$ cat src/rtl/cevre_istek_birimi_pkg.sv
`default_nettype none
// ============================================================================
//  Module      : cevre_istek_birimi_pkg
//  Description : Shared constants for the peripheral request unit: bus
//                widths, TL-UL op codes, A/D channel field layout and
//                small pack/unpack helpers.
//  Revision    : 1.0 - initial release
// ============================================================================
package cevre_istek_birimi_pkg;

    localparam int ADRES_BIT = 32;
    localparam int VERI_BIT  = 32;

    localparam logic LOW  = 1'b0;
    localparam logic HIGH = 1'b1;

    // TL-UL op codes (A channel requests, D channel acknowledges)
    localparam logic [2:0] TL_OP_PUT_FULL = 3'd0;
    localparam logic [2:0] TL_OP_PUT_PART = 3'd1;
    localparam logic [2:0] TL_OP_GET      = 3'd4;
    localparam logic [2:0] TL_OP_ACK      = 3'd0;
    localparam logic [2:0] TL_OP_ACK_DATA = 3'd1;

    // A channel field layout: {opcode, size, mask, source}
    localparam int TL_A_BITS       = 13;
    localparam int TL_A_OP_MSB     = 12;
    localparam int TL_A_OP_LSB     = 10;
    localparam int TL_A_SIZE_MSB   = 9;
    localparam int TL_A_SIZE_LSB   = 8;
    localparam int TL_A_MASK_MSB   = 7;
    localparam int TL_A_MASK_LSB   = 4;
    localparam int TL_A_SOURCE_MSB = 3;
    localparam int TL_A_SOURCE_LSB = 0;

    // D channel field layout: {opcode, source}
    localparam int TL_D_BITS       = 7;
    localparam int TL_D_OP_MSB     = 6;
    localparam int TL_D_OP_LSB     = 4;
    localparam int TL_D_SOURCE_MSB = 3;
    localparam int TL_D_SOURCE_LSB = 0;

    // Every access is a full 32-bit word (2^2 bytes)
    localparam logic [1:0] TL_BOYUT_4B = 2'd2;

    // Response data reported when a request times out
    localparam logic [VERI_BIT-1:0] ZAMAN_ASIMI_VERI = 32'hDEAD_BEEF;

    // Loads become GET; stores are full or partial depending on the mask
    function automatic logic [2:0] tl_op_kodla(input logic yaz, input logic [3:0] maske);
        if (!yaz) begin
            return TL_OP_GET;
        end
        return (maske == 4'b1111) ? TL_OP_PUT_FULL : TL_OP_PUT_PART;
    endfunction

    function automatic logic [TL_A_BITS-1:0] tl_a_paketle(
        input logic [2:0] op,
        input logic [1:0] boyut,
        input logic [3:0] maske,
        input logic [3:0] kaynak
    );
        logic [TL_A_BITS-1:0] a;
        a = '0;
        a[TL_A_OP_MSB:TL_A_OP_LSB]         = op;
        a[TL_A_SIZE_MSB:TL_A_SIZE_LSB]     = boyut;
        a[TL_A_MASK_MSB:TL_A_MASK_LSB]     = maske;
        a[TL_A_SOURCE_MSB:TL_A_SOURCE_LSB] = kaynak;
        return a;
    endfunction

    function automatic logic [2:0] tl_d_op(input logic [TL_D_BITS-1:0] d);
        return d[TL_D_OP_MSB:TL_D_OP_LSB];
    endfunction

    function automatic logic [3:0] tl_d_kaynak(input logic [TL_D_BITS-1:0] d);
        return d[TL_D_SOURCE_MSB:TL_D_SOURCE_LSB];
    endfunction

endpackage
`default_nettype wire

$ cat src/rtl/cevre_istek_birimi_zaman_asimi_sayaci.sv
`default_nettype none
// ============================================================================
//  Module      : zaman_asimi_sayaci
//  Description : Wait-cycle counter for an outstanding peripheral request.
//                Synchronous clear, count enable, terminal count flag raised
//                while enabled and the count equals ZAMAN_ASIMI-1.
//  Revision    : 1.0 - initial release
// ============================================================================
module zaman_asimi_sayaci #(
    parameter int ZAMAN_ASIMI = 1024
) (
    input  logic clk_i,
    input  logic rstn_i,
    input  logic temizle_i,
    input  logic etkin_i,
    output logic bitti_o
);

    localparam logic [15:0] SON_DEGER = 16'(ZAMAN_ASIMI - 1);

    logic [15:0] sayac_q;

    // Count wait cycles; clear has priority so a new request starts from zero
    always_ff @(posedge clk_i or negedge rstn_i) begin
        if (!rstn_i) begin
            sayac_q <= '0;
        end else if (temizle_i) begin
            sayac_q <= '0;
        end else if (etkin_i) begin
            sayac_q <= sayac_q + 16'd1;
        end
    end

    assign bitti_o = etkin_i && (sayac_q == SON_DEGER);

endmodule
`default_nettype wire

$ cat src/rtl/cevre_istek_birimi.sv
`default_nettype none
// ============================================================================
//  Module      : cevre_istek_birimi
//  Description : Bridges single core memory requests onto a TL-UL peripheral
//                port. One outstanding transaction, 4-bit rotating source
//                tag, response carries read data and an op-mismatch error.
//                Optional request timeout enabled by CEVRE_ZAMAN_ASIMI_EN.
//  Revision    : 1.0 - initial release
// ============================================================================
module cevre_istek_birimi
    import cevre_istek_birimi_pkg::*;
#(
    parameter int ZAMAN_ASIMI = 1024
) (
    input  logic                 clk_i,
    input  logic                 rstn_i,
    input  logic                 bellek_istek_gecerli_i,
    output logic                 bellek_istek_hazir_o,
    input  logic [ADRES_BIT-1:0] bellek_adres_i,
    input  logic [VERI_BIT-1:0]  bellek_veri_i,
    input  logic [3:0]           bellek_maske_i,
    input  logic                 bellek_yaz_i,
    output logic                 bellek_yanit_gecerli_o,
    output logic [VERI_BIT-1:0]  bellek_yanit_veri_o,
    output logic                 bellek_yanit_hata_o,
    output logic [ADRES_BIT-1:0] cek_adres_o,
    output logic [VERI_BIT-1:0]  cek_veri_o,
    output logic [TL_A_BITS-1:0] cek_tilefields_o,
    output logic                 cek_gecerli_o,
    input  logic                 cek_hazir_i,
    input  logic [VERI_BIT-1:0]  cevre_veri_i,
    input  logic                 cevre_gecerli_i,
    input  logic [TL_D_BITS-1:0] cevre_tilefields_i,
    output logic                 cevre_hazir_o
);

    typedef enum logic [1:0] {
        BOSTA = 2'd0,
        ISTEK = 2'd1,
        YANIT = 2'd2
    } durum_t;

    if (ZAMAN_ASIMI < 2 || ZAMAN_ASIMI > 65535) begin : g_parametre_kontrol
        $error("ZAMAN_ASIMI must be within 2..65535");
    end

    durum_t                durum_q, durum_d;
    logic [ADRES_BIT-1:0]  adres_q, adres_d;
    logic [VERI_BIT-1:0]   veri_q, veri_d;
    logic [3:0]            maske_q, maske_d;
    logic [2:0]            op_q, op_d;
    logic [3:0]            tag_q, tag_d;
    logic                  yanit_gecerli_q, yanit_gecerli_d;
    logic [VERI_BIT-1:0]   yanit_veri_q, yanit_veri_d;
    logic                  yanit_hata_q, yanit_hata_d;

    // The tag advances when the A beat is accepted, so the tag in flight is one behind
    logic [3:0] w_verilen_tag;
    assign w_verilen_tag = tag_q - 4'd1;

`ifdef CEVRE_ZAMAN_ASIMI_EN
    logic w_sayac_temizle;
    logic w_sayac_etkin;
    logic w_zaman_doldu;

    assign w_sayac_temizle = (durum_q == BOSTA) && bellek_istek_gecerli_i;
    assign w_sayac_etkin   = (durum_q != BOSTA);

    zaman_asimi_sayaci #(
        .ZAMAN_ASIMI (ZAMAN_ASIMI)
    ) u_zaman_asimi_sayaci (
        .clk_i     (clk_i),
        .rstn_i    (rstn_i),
        .temizle_i (w_sayac_temizle),
        .etkin_i   (w_sayac_etkin),
        .bitti_o   (w_zaman_doldu)
    );
`endif

    // Next-state logic: accept core request, issue A beat, wait for matching D beat
    always_comb begin
        durum_d         = durum_q;
        adres_d         = adres_q;
        veri_d          = veri_q;
        maske_d         = maske_q;
        op_d            = op_q;
        tag_d           = tag_q;
        yanit_gecerli_d = LOW;
        yanit_veri_d    = yanit_veri_q;
        yanit_hata_d    = yanit_hata_q;

        case (durum_q)
            BOSTA: begin
                if (bellek_istek_gecerli_i) begin
                    adres_d = bellek_adres_i;
                    veri_d  = bellek_veri_i;
                    maske_d = bellek_yaz_i ? bellek_maske_i : 4'b1111;
                    op_d    = tl_op_kodla(bellek_yaz_i, bellek_maske_i);
                    durum_d = ISTEK;
                end
            end
            ISTEK: begin
                if (cek_hazir_i) begin
                    tag_d   = tag_q + 4'd1;
                    durum_d = YANIT;
                end
            end
            YANIT: begin
                if (cevre_gecerli_i && (tl_d_kaynak(cevre_tilefields_i) == w_verilen_tag)) begin
                    durum_d         = BOSTA;
                    yanit_gecerli_d = HIGH;
                    if (op_q == TL_OP_GET) begin
                        yanit_veri_d = cevre_veri_i;
                        yanit_hata_d = (tl_d_op(cevre_tilefields_i) != TL_OP_ACK_DATA);
                    end else begin
                        yanit_veri_d = '0;
                        yanit_hata_d = (tl_d_op(cevre_tilefields_i) != TL_OP_ACK);
                    end
                end
            end
            default: begin
                durum_d = BOSTA;
            end
        endcase

`ifdef CEVRE_ZAMAN_ASIMI_EN
        // A completion on the terminal cycle takes precedence over the timeout
        if (w_zaman_doldu && !yanit_gecerli_d) begin
            durum_d         = BOSTA;
            tag_d           = tag_q;
            yanit_gecerli_d = HIGH;
            yanit_veri_d    = ZAMAN_ASIMI_VERI;
            yanit_hata_d    = HIGH;
        end
`endif
    end

    // State and payload registers, cleared immediately by reset
    always_ff @(posedge clk_i or negedge rstn_i) begin
        if (!rstn_i) begin
            durum_q         <= BOSTA;
            adres_q         <= '0;
            veri_q          <= '0;
            maske_q         <= '0;
            op_q            <= '0;
            tag_q           <= '0;
            yanit_gecerli_q <= LOW;
            yanit_veri_q    <= '0;
            yanit_hata_q    <= LOW;
        end else begin
            durum_q         <= durum_d;
            adres_q         <= adres_d;
            veri_q          <= veri_d;
            maske_q         <= maske_d;
            op_q            <= op_d;
            tag_q           <= tag_d;
            yanit_gecerli_q <= yanit_gecerli_d;
            yanit_veri_q    <= yanit_veri_d;
            yanit_hata_q    <= yanit_hata_d;
        end
    end

    assign bellek_istek_hazir_o   = (durum_q == BOSTA);
    assign cek_gecerli_o          = (durum_q == ISTEK);
    assign cek_adres_o            = cek_gecerli_o ? adres_q : '0;
    assign cek_veri_o             = cek_gecerli_o ? veri_q : '0;
    assign cek_tilefields_o       = cek_gecerli_o ? tl_a_paketle(op_q, TL_BOYUT_4B, maske_q, tag_q) : '0;
    assign cevre_hazir_o          = HIGH;
    assign bellek_yanit_gecerli_o = yanit_gecerli_q;
    assign bellek_yanit_veri_o    = yanit_veri_q;
    assign bellek_yanit_hata_o    = yanit_hata_q;

endmodule
`default_nettype wire
$ cat config.mk
export PLATFORM = ihp-sg13g2
export DESIGN_NAME = cevre_istek_birimi
export DESIGN_NICKNAME = d
export VERILOG_FILES = /design/src/rtl/cevre_istek_birimi_pkg.sv /design/src/rtl/cevre_istek_birimi_zaman_asimi_sayaci.sv /design/src/rtl/cevre_istek_birimi.sv
export SDC_FILE = /design/constraint.sdc
export NUM_CORES = 1
export LEC_CHECK = 0
export ABC_AREA = 1
export BUFFER_PORTS_ARGS = -buffer_cell sg13g2_buf_2
export CAP_MARGIN = 20
export CORE_UTILIZATION = 54
export CTS_CLUSTER_SIZE = 6
export DETAILED_ROUTE_END_ITERATION = 10
export PLACE_DENSITY_LB_ADDON = 0.12
export SYNTH_ARGS = -nofsm -noshare
export SYNTH_HDL_FRONTEND = slang
export SYNTH_SLANG_ARGS = --single-unit
$ cat constraint.sdc
create_clock -name clk_i -period 1.6 [get_ports clk_i]
set_input_delay 0.24 -clock clk_i [delete_from_list [all_inputs] [get_ports clk_i]]
set_output_delay 0.24 -clock clk_i [all_outputs]
set_load 0.02 [all_outputs]
==> results of run 1 <==
## what timing repair did
action / in CTS / in global routing
pin swaps: 0 / 0
gates cloned: 0 / 0
gates resized for setup: 1 / 4
hold buffers: 0 / 0
setup buffers: 0 / 1
endpoints found under the setup margin: 12 / 15
## synth_stat cells (all sizes together)
master / instances / share of area
nand2: 88 / 0.091
nand3: 2 / 0.0019
nand2b: 1 / 0.00095
a21oi: 1 / 0.00095
buf: 40 / 0.046
and2: 1 / 0.00095
tielo: 1 / 0.00076
dfrbpq: 110 / 0.56
nand4: 34 / 0.039
inv: 20 / 0.012
nor3: 1 / 0.00095
a22oi: 4 / 0.0045
tiehi: 1 / 0.00076
o21ai: 5 / 0.0047
nor2b: 100 / 0.095
mux2: 64 / 0.12
xnor2: 4 / 0.0061
nor2: 14 / 0.011
## state kept, by name, summed over array words and instances (netlist names)
name / count
durum_q: 2
tag_q: 4
bellek_yanit_veri_o: 32
maske_q: 4
bellek_yanit_gecerli_o: 1
op_q: 2
adres_q: 32
veri_q: 32
bellek_yanit_hata_o: 1
## routing by layer
metal,vias up,track usage,share of wire
Metal1,2241,-,-
Metal3,81,0.158,0.44
Metal4,0,0.000966,0.017
Metal2,1920,0.255,0.54
Metal5,-,0,0
## power breakdown
part / internal (mW) / switching (mW)
Sequential: 5.18 / 0.357
Clock: 0.758 / 0.632
Combinational: 1.78 / 1.90
Total: 7.72 / 2.89
## metrics by stage
step	instance area, um2	hold WS [ns]	util	power, mW	cells
global placement	11800	0.278	0.690	9.14	752
floorplan	9590	0.277	-	7.94	492
finish	12200	0.0754	0.715	10.6	772
detailed placement	11800	0.282	0.690	9.25	752
global route	12200	0.0612	0.715	11.1	772
CTS	12200	0.0667	0.714	10.7	771
## cells by family (layout without fill, tap and decap cells)
logic type / after synthesis / after routing
AOI/OAI and AO/OA: 10 / 10
xor gates and xnor gates: 4 / 4
buffers and inverters: 60 / 340
DFF: 110 / 110
muxes: 64 / 64
other: 2 / 3
and+or+nand+nor: 241 / 241
## worst max-delay path by stage
stage / from / end / slack, ns / cells past startpoint
finish: durum_q[1] / cek_veri_o[24] / 0.16 / 7
global route: durum_q[1] / cek_veri_o[24] / 0.02 / 7
CTS: durum_q[1] / cek_adres_o[24] / 0.03 / 7
detailed placement: cevre_tilefields_i[3] / bellek_yanit_veri_o[8] / 0.27 / 9
global placement: cevre_tilefields_i[3] / bellek_yanit_veri_o[8] / 0.34 / 9
floorplan: tag_q[0] / bellek_yanit_veri_o[10] / 0.49 / 12
## worst register-to-register path: cells and delay by family, from the launching register on
kind,cells,stage delay [ns]
buffers and inverters,2,0.34
DFF,1,0.26
and+or+nand+nor,8,0.60
## cell usage in the layout, fill, tap and decap left out, types with 4 or more instances in the layout
cell	n
nand2_1	23
buf_4	4
nor2b_1	100
xnor2_1	4
buf_8	16
mux2_1	64
dfrbpq_1	110
nand4_1	34
nor2_1	13
o21ai_1	5
buf_2	230
buf_1	68
a22oi_1	4
nand2_2	65
inv_1	19
## layout make-up
| cell class | instances | area (um2) |
|---|---|---|
| Tie cell | 3 | 21.8 |
| Multi-Input combinational cell | 319 | 3620 |
| Fill cell | 798 | 4850 |
| Clock buffer | 17 | 392 |
| Timing Repair Buffer | 301 | 2620 |
| Inverter | 20 | 118 |
| Sequential cell | 110 | 5390 |
| Clock inverter | 2 | 10.9 |
==> impl_metrics.env, run 1 <==
export IMPL_status="finished, violations left"
export IMPL_violations="max-fanout violations"
export IMPL_fin_tns_setup_ns=0
export IMPL_reg2regPathDepth=10
export IMPL_ant_nets=0
export IMPL_ir_drop_uv=8940
export IMPL_hold_violations=0
export IMPL_r2r_end="bellek_yanit_veri_o[4]"
export IMPL_insertedDiodeCount=0
export IMPL_netlist_instances=491
export IMPL_overflow=0
export IMPL_hold_class="input pin to register"
export IMPL_synth_distinct_cells=26
export IMPL_drc=0
export IMPL_track_usage=0.101
export IMPL_cp_max_fo=5
export IMPL_syn_area_um2=9580
export IMPL_fin_crit_ns=1.44
export IMPL_avgViaCountPerCell=5.49
export IMPL_synth_warnings=1
export IMPL_ys_ff_latch=110
export IMPL_cts_htree_levels=4
export IMPL_cp_buffers_inverters=5
export IMPL_synth_mux_area_frac=0.121
export IMPL_hold_start="cek_hazir_i"
export IMPL_synth_compound_area_frac=0.0102
export IMPL_hold_depth=2
export IMPL_cp_end_kind="output pin"
export IMPL_core_area_um2=17000
export IMPL_rsz0062_at_grt="false"
export IMPL_drtIter0Drc=220
export IMPL_post_route_period_util=0.903
export IMPL_worstReg2RegStart="tag_q[0]"
export IMPL_path_delay_family="buffers and inverters"
export IMPL_grt_max_degree=17
export IMPL_synth_comb_area_leader="simple AND/OR/NAND/NOR gates"
export IMPL_drv_cap=0
export IMPL_cpMostUsedCell="buf_1"
export IMPL_finalSetupViolations=0
export IMPL_cts_root_buffer_cell="buf_4"
export IMPL_gp_congestion=0.580
export IMPL_grt_pass1_vias=4581
export IMPL_crit_type="register to output pin"
export IMPL_die_h_um=168
export IMPL_numPortBuffers=223
export IMPL_path_cells="inv_1 -> nand2_2 -> buf_1 -> buf_1 -> buf_1 -> nor2b_1 -> buf_2"
export IMPL_numCtsBuffers=17
export IMPL_maxSlewViolCount=0
export IMPL_area_growth_pct=27.1
export IMPL_clock_fmax_ghz=0.692
export IMPL_wl_metal3_um=9380
export IMPL_power_density_nw_per_um2=872
export IMPL_layout_setup_ws_ns=0.156
export IMPL_pin_count=227
export IMPL_routed_via_count=4242
export IMPL_nNetsFinal=885
export IMPL_hold_end="durum_q[0]"
export IMPL_clk_latency_ns=0.33
export IMPL_drive_above_1_share=0.413
export IMPL_fin_skew_ns=0.00293
export IMPL_pre_cts_ws_ns=0.271
export IMPL_cp_slowest_stage_delay_ns=0.19
export IMPL_cp_required_ns=1.36
export IMPL_synth_xor_area_frac=0.00606
export IMPL_critPathLaunchType="register"
export IMPL_fp_row_count=34
export IMPL_cts_max_path_buffers=2
export IMPL_dp_hpwl_um=17700
export IMPL_ys_seq_area_frac=0.563
export IMPL_dieArea_um2=28300
export IMPL_die_w_um=168
export IMPL_synthSimpleGateAreaFrac=0.240
export IMPL_critPathSlowestCell="dfrbpq_1"
export IMPL_slew_headroom=0.888
export IMPL_clk_pin_slew_ns=0.04
export IMPL_wl_metal4_um=369
export IMPL_syn_mean_instance_area_um2=19.5
export IMPL_p_leak_nw=391
export IMPL_drv_fanout=1
export IMPL_cp_arrival_ns=1.20
export IMPL_clock_sinks=110
export IMPL_worst_slew_pin_transition_ns=0.282
export IMPL_wl_metal2_um=11500
export IMPL_rrSetupSlack_ns=0.26
export IMPL_grt_first_pass_wirelength_um=32000
export IMPL_initial_core_util=0.563
export IMPL_wirelength_um=21300
export IMPL_cts_tree="built"
export IMPL_dr_pass1_iters=4
export IMPL_antenna_found_initial=0
export IMPL_wl_per_cell_um=27.5
export IMPL_tap_cells=0
No activity file was read; power rests on OpenSTA's default activity.
==> run 2, diff against run 1 <==
- RECOVER_POWER: default -> 25
==> impl_metrics.env, run 2 (synthesis results as in run 1) <==
export IMPL_hold_class="input pin to register"
export IMPL_dieArea_um2=28300
export IMPL_rsz0062_at_grt="false"
export IMPL_fillers=800
export IMPL_critPathSlowestCell="dfrbpq_1"
export IMPL_drive_above_1_share=0.409
export IMPL_area_growth_pct=27.1
export IMPL_drc=0
export IMPL_die_w_um=168
export IMPL_clk_latency_ns=0.33
export IMPL_slew_headroom=0.888
export IMPL_cp_max_fo=5
export IMPL_wl_metal2_um=11500
export IMPL_hold_ws_ns=0.0754
export IMPL_dr_pass1_iters=4
export IMPL_gp_congestion=0.580
export IMPL_antenna_found_initial=0
export IMPL_core_area_um2=17000
export IMPL_finalSetupViolations=0
export IMPL_avgViaCountPerCell=5.49
export IMPL_grt_max_degree=17
export IMPL_ant_nets=0
export IMPL_power_density_nw_per_um2=872
export IMPL_cpMostUsedCell="buf_1"
export IMPL_mostFrequentLayoutCell="buf_2"
export IMPL_numCtsBuffers=17
export IMPL_fp_row_count=34
export IMPL_grt_pass1_vias=4581
export IMPL_initial_core_util=0.563
export IMPL_clock_fmax_ghz=0.692
export IMPL_path_cells="inv_1 -> nand2_2 -> buf_1 -> buf_1 -> buf_1 -> nor2b_1 -> buf_2"
export IMPL_track_usage=0.101
export IMPL_pin_count=227
export IMPL_tap_cells=0
export IMPL_nNetsFinal=885
export IMPL_cp_end_kind="output pin"
export IMPL_dp_cells=752
export IMPL_numPortBuffers=223
export IMPL_violations="max-fanout violations"
export IMPL_routed_via_count=4238
export IMPL_fin_tns_setup_ns=0
export IMPL_pre_cts_ws_ns=0.271
export IMPL_clock_sinks=110
export IMPL_crit_type="register to output pin"
export IMPL_drtIter0Drc=220
export IMPL_maxSlewViolCount=0
export IMPL_path_delay_family="buffers and inverters"
export IMPL_grt_first_pass_wirelength_um=32000
export IMPL_dp_hpwl_um=17700
export IMPL_critPathLaunchType="register"
export IMPL_cp_buffers_inverters=5
export IMPL_clk_pin_slew_ns=0.04
export IMPL_wl_per_cell_um=27.5
export IMPL_cp_arrival_ns=1.20
export IMPL_overflow=0
export IMPL_cts_tree="built"
export IMPL_drv_cap=0
export IMPL_p_leak_nw=391
export IMPL_wirelength_um=21300
export IMPL_wl_metal3_um=9370
export IMPL_post_route_period_util=0.903
export IMPL_ir_drop_uv=8940
export IMPL_final_cells=772
export IMPL_fin_crit_ns=1.44
export IMPL_cts_max_path_buffers=2
export IMPL_cts_root_buffer_cell="buf_4"
export IMPL_fin_skew_ns=0.00293
export IMPL_seqCellArea_um2=5390
export IMPL_hold_violations=0
export IMPL_drv_fanout=1
export IMPL_cts_htree_levels=4
export IMPL_status="finished, violations left"
export IMPL_post_route_util=0.715
export IMPL_wl_metal4_um=369
export IMPL_final_cell_mix="227 x buf_2, 110 x dfrbpq_1, 100 x nor2b_1, 71 x buf_1, 65 x nand2_2"
export IMPL_layout_setup_ws_ns=0.156
export IMPL_cp_required_ns=1.36
export IMPL_cp_slowest_stage_delay_ns=0.19
export IMPL_die_h_um=168
export IMPL_worst_slew_pin_transition_ns=0.282
export IMPL_insertedDiodeCount=0
export IMPL_multi_input_area_um2=3620
run 2: path summary, 6_finish.rpt:
check | startpoint | end | slack (ns) | depth (start not counted)
setup / recovery | durum_q[1] | cek_veri_o[24] | 0.16 | 7
hold / removal | cek_hazir_i | durum_q[0] | 0.08 | 2
setup reg to reg | tag_q[0] | bellek_yanit_veri_o[4] | 0.26 | 10
hold reg to reg | bellek_yanit_veri_o[17] | bellek_yanit_veri_o[17] | 0.29 | 2
max in group asynchronous | rstn_i | adres_q[31] | 0.83 | 3
min in group asynchronous | rstn_i | veri_q[24] | 0.25 | 1
run 2: stage by stage:
step	area, um2	power [mW]
floorplan	9590	7.94
global placement	11800	9.14
detailed placement	11800	9.25
CTS	12200	10.7
global route	12200	11.1
finish	12200	10.6
run 2: repair_timing:
action,in CTS,in global routing
hold buffers,0,0
setup buffers,0,1
gates resized for setup,1,4
endpoints found under the setup margin,12,15
run 2: area by class of cell:
class,instances,share of cell area
sequential,110,0.443
clock buffer,17,0.0322
inverter,20,0.00969
multi-input combinational,319,0.297
clock inverter,2,0.000895
tie,3,0.00179
timing repair buffer,301,0.215
run 2: report_power, final:
| part | internal, mW | switching, mW | total [mW] |
|---|---|---|---|
| clock network | 0.758 | 0.632 | 1.39 |
| registers | 5.18 | 0.357 | 5.54 |
| logic | 1.78 | 1.90 | 3.68 |
| total | 7.72 | 2.89 | 10.6 |
run 2: layer usage:
layer   part of all wire  GRT usage  up-vias
Metal5                 0          0        -
Metal4             0.017   0.000966        0
Metal3              0.44      0.158       81
Metal2              0.54      0.255     1916
Metal1                 -          -     2241
==> run 3, diff against run 2 <==
- CAP_MARGIN: 20 -> default
- CORE_UTILIZATION: 54 -> 45
- SETUP_SLACK_MARGIN: default -> 0.02
- clock period: 1.6 -> 1.3 ns (I/O delays scaled with it)
==> impl_metrics.env, run 3 (synthesis results as in run 1) <==
export IMPL_worst_slew_pin_transition_ns=0.242
export IMPL_dieArea_um2=32700
export IMPL_die_h_um=181
export IMPL_hold_start="bellek_maske_i[3]"
export IMPL_crit_start="durum_q[1]"
export IMPL_cp_max_fo=8
export IMPL_gp_congestion=0.588
export IMPL_pwr_share_seq=0.465
export IMPL_mostFrequentLayoutCell="buf_2"
export IMPL_cts_htree_levels=4
export IMPL_netSwitchingPower_mw=3.82
export IMPL_fp_row_count=38
export IMPL_wl_metal4_um=187
export IMPL_grt_first_pass_wirelength_um=31900
export IMPL_pin_count=227
export IMPL_final_cell_mix="237 x buf_2, 106 x dfrbpq_1, 84 x nor2b_1, 68 x nand2_2, 64 x mux2_1"
export IMPL_cpMostUsedCell="buf_8"
export IMPL_cp_end_kind="output pin"
export IMPL_dr_pass1_iters=4
export IMPL_fin_skew_ns=0.00483
export IMPL_numCtsBuffers=17
export IMPL_cts_root_buffer_cell="buf_8"
export IMPL_ir_drop_uv=12800
export IMPL_p_int_mw=10.9
export IMPL_grt_max_degree=17
export IMPL_path_cells="inv_2 -> nand2_2 -> buf_8 -> buf_8 -> nor2b_1 -> buf_2"
export IMPL_post_route_period_util=0.970
export IMPL_p_comb_frac=0.346
export IMPL_critPathSlowestCell="dfrbpq_2"
export IMPL_cts_max_path_buffers=2
export IMPL_track_usage=0.0860
export IMPL_hold_class="input pin to register"
export IMPL_cp_buffers_inverters=4
export IMPL_ctsHoldBuffers=0
export IMPL_multi_input_area_um2=3710
export IMPL_crit_type="register to output pin"
export IMPL_seqCellArea_um2=5400
export IMPL_ant_nets=0
export IMPL_wl_per_cell_um=27.7
export IMPL_core_area_um2=20900
export IMPL_slew_headroom=0.904
export IMPL_hold_ws_ns=0.0769
export IMPL_critPathLaunchType="register"
export IMPL_pwr_share_clk=0.188
export IMPL_cp_arrival_ns=1.07
export IMPL_clock_fmax_ghz=0.793
export IMPL_nNetsFinal=892
export IMPL_cp_required_ns=1.11
export IMPL_drc=0
export IMPL_maxSlewViolCount=0
export IMPL_violations="max-fanout violations"
export IMPL_cp_slowest_stage_delay_ns=0.19
export IMPL_clock_sinks=110
export IMPL_die_w_um=181
export IMPL_overflow=0
export IMPL_rsz0062_at_grt="true"
export IMPL_area_growth_pct=35.7
export IMPL_drtIter0Drc=204
export IMPL_drv_fanout=1
export IMPL_drive_above_1_share=0.476
export IMPL_stdcell_area_um2=13000
export IMPL_antenna_found_initial=0
export IMPL_fillers=1083
export IMPL_p_leak_nw=601
export IMPL_clk_pin_slew_ns=0.03
export IMPL_drv_cap=0
export IMPL_dp_hpwl_um=17400
export IMPL_routed_via_count=4210
export IMPL_hold_violations=0
export IMPL_pre_cts_ws_ns=0.0423
export IMPL_post_route_util=0.622
export IMPL_fin_crit_ns=1.26
export IMPL_worstReg2RegStart="tag_q[0]"
export IMPL_swShare=0.260
export IMPL_insertedDiodeCount=0
export IMPL_status="finished, violations left"
export IMPL_wl_metal3_um=9700
export IMPL_numPortBuffers=223
export IMPL_wl_metal2_um=11700
export IMPL_clk_latency_ns=0.30
export IMPL_finalSetupViolations=0
export IMPL_placed_area_um2=11800
export IMPL_path_delay_family="buffers and inverters"
export IMPL_initial_core_util=0.458
export IMPL_wirelength_um=21600
export IMPL_tap_cells=0
export IMPL_cts_tree="built"
export IMPL_power_density_nw_per_um2=1130
export IMPL_layout_setup_ws_ns=0.0387
export IMPL_grt_pass1_vias=4541
export IMPL_avgViaCountPerCell=5.40
-- run 3: changes by cell type in the layout (fill, tap and decap cells not counted), sizes merged --
cell	change
buf	+7
-- run 3: metal layers --
metal   vias up  part of all wire  global-route usage
Metal5        -                 0                   0
Metal4        0            0.0087                   0
Metal3       46              0.45               0.144
Metal2     1905              0.54               0.206
Metal1     2259                 -                   -
-- run 3: through the flow --
stage                     cells  power [mW]  TNS (ns)
after global routing        779        15.4    -0.364
after detailed placement    749        11.4         0
final                       779        14.7         0
after global placement      749        11.4         0
after floorplan             492        9.77         0
after CTS                   768        14.3         0
-- run 3: what timing repair did --
action / in CTS / in global routing
setup buffers: 0 / 11
resized for setup: 9 / 62
pin swaps: 0 / 3
setup endpoints to repair: 66 / 94
-- run 3: worst register-to-register path, delay by kind of cell (launching register included) --
family / cells / stage delay, ns
buffers and inverters: 2 / 0.23
and+or+nand+nor: 9 / 0.65
DFF: 1 / 0.22
-- run 3: cell type report --
type	count	area share
Clock buffer	17	0.0577
Clock inverter	2	0.000838
Inverter	20	0.00922
Multi-Input combinational cell	319	0.285
Sequential cell	110	0.415
Tie cell	3	0.00168
Timing Repair Buffer	308	0.230
-- run 3: final timing paths --
path | endpoint | slack (ns) | cells past startpoint
setup / recovery | cek_adres_o[25] | 0.04 | 6
hold / removal | maske_q[3] | 0.08 | 3
setup reg to reg | bellek_yanit_veri_o[7] | 0.10 | 11
hold reg to reg | bellek_yanit_veri_o[16] | 0.28 | 2
max in group asynchronous | adres_q[16] | 0.51 | 3
min in group asynchronous | veri_q[14] | 0.25 | 1
-- run 3: power groups by stage --
stage	Clock [mW]	Sequential, mW	Combinational (mW)
4_1_cts	2.81	6.84	4.60
2_1_floorplan	0	6.81	2.96
3_5_place_dp	0	6.87	4.55
5_1_grt	2.92	6.97	5.47
6_report	2.77	6.85	5.09
3_3_place_gp	0	6.85	4.50
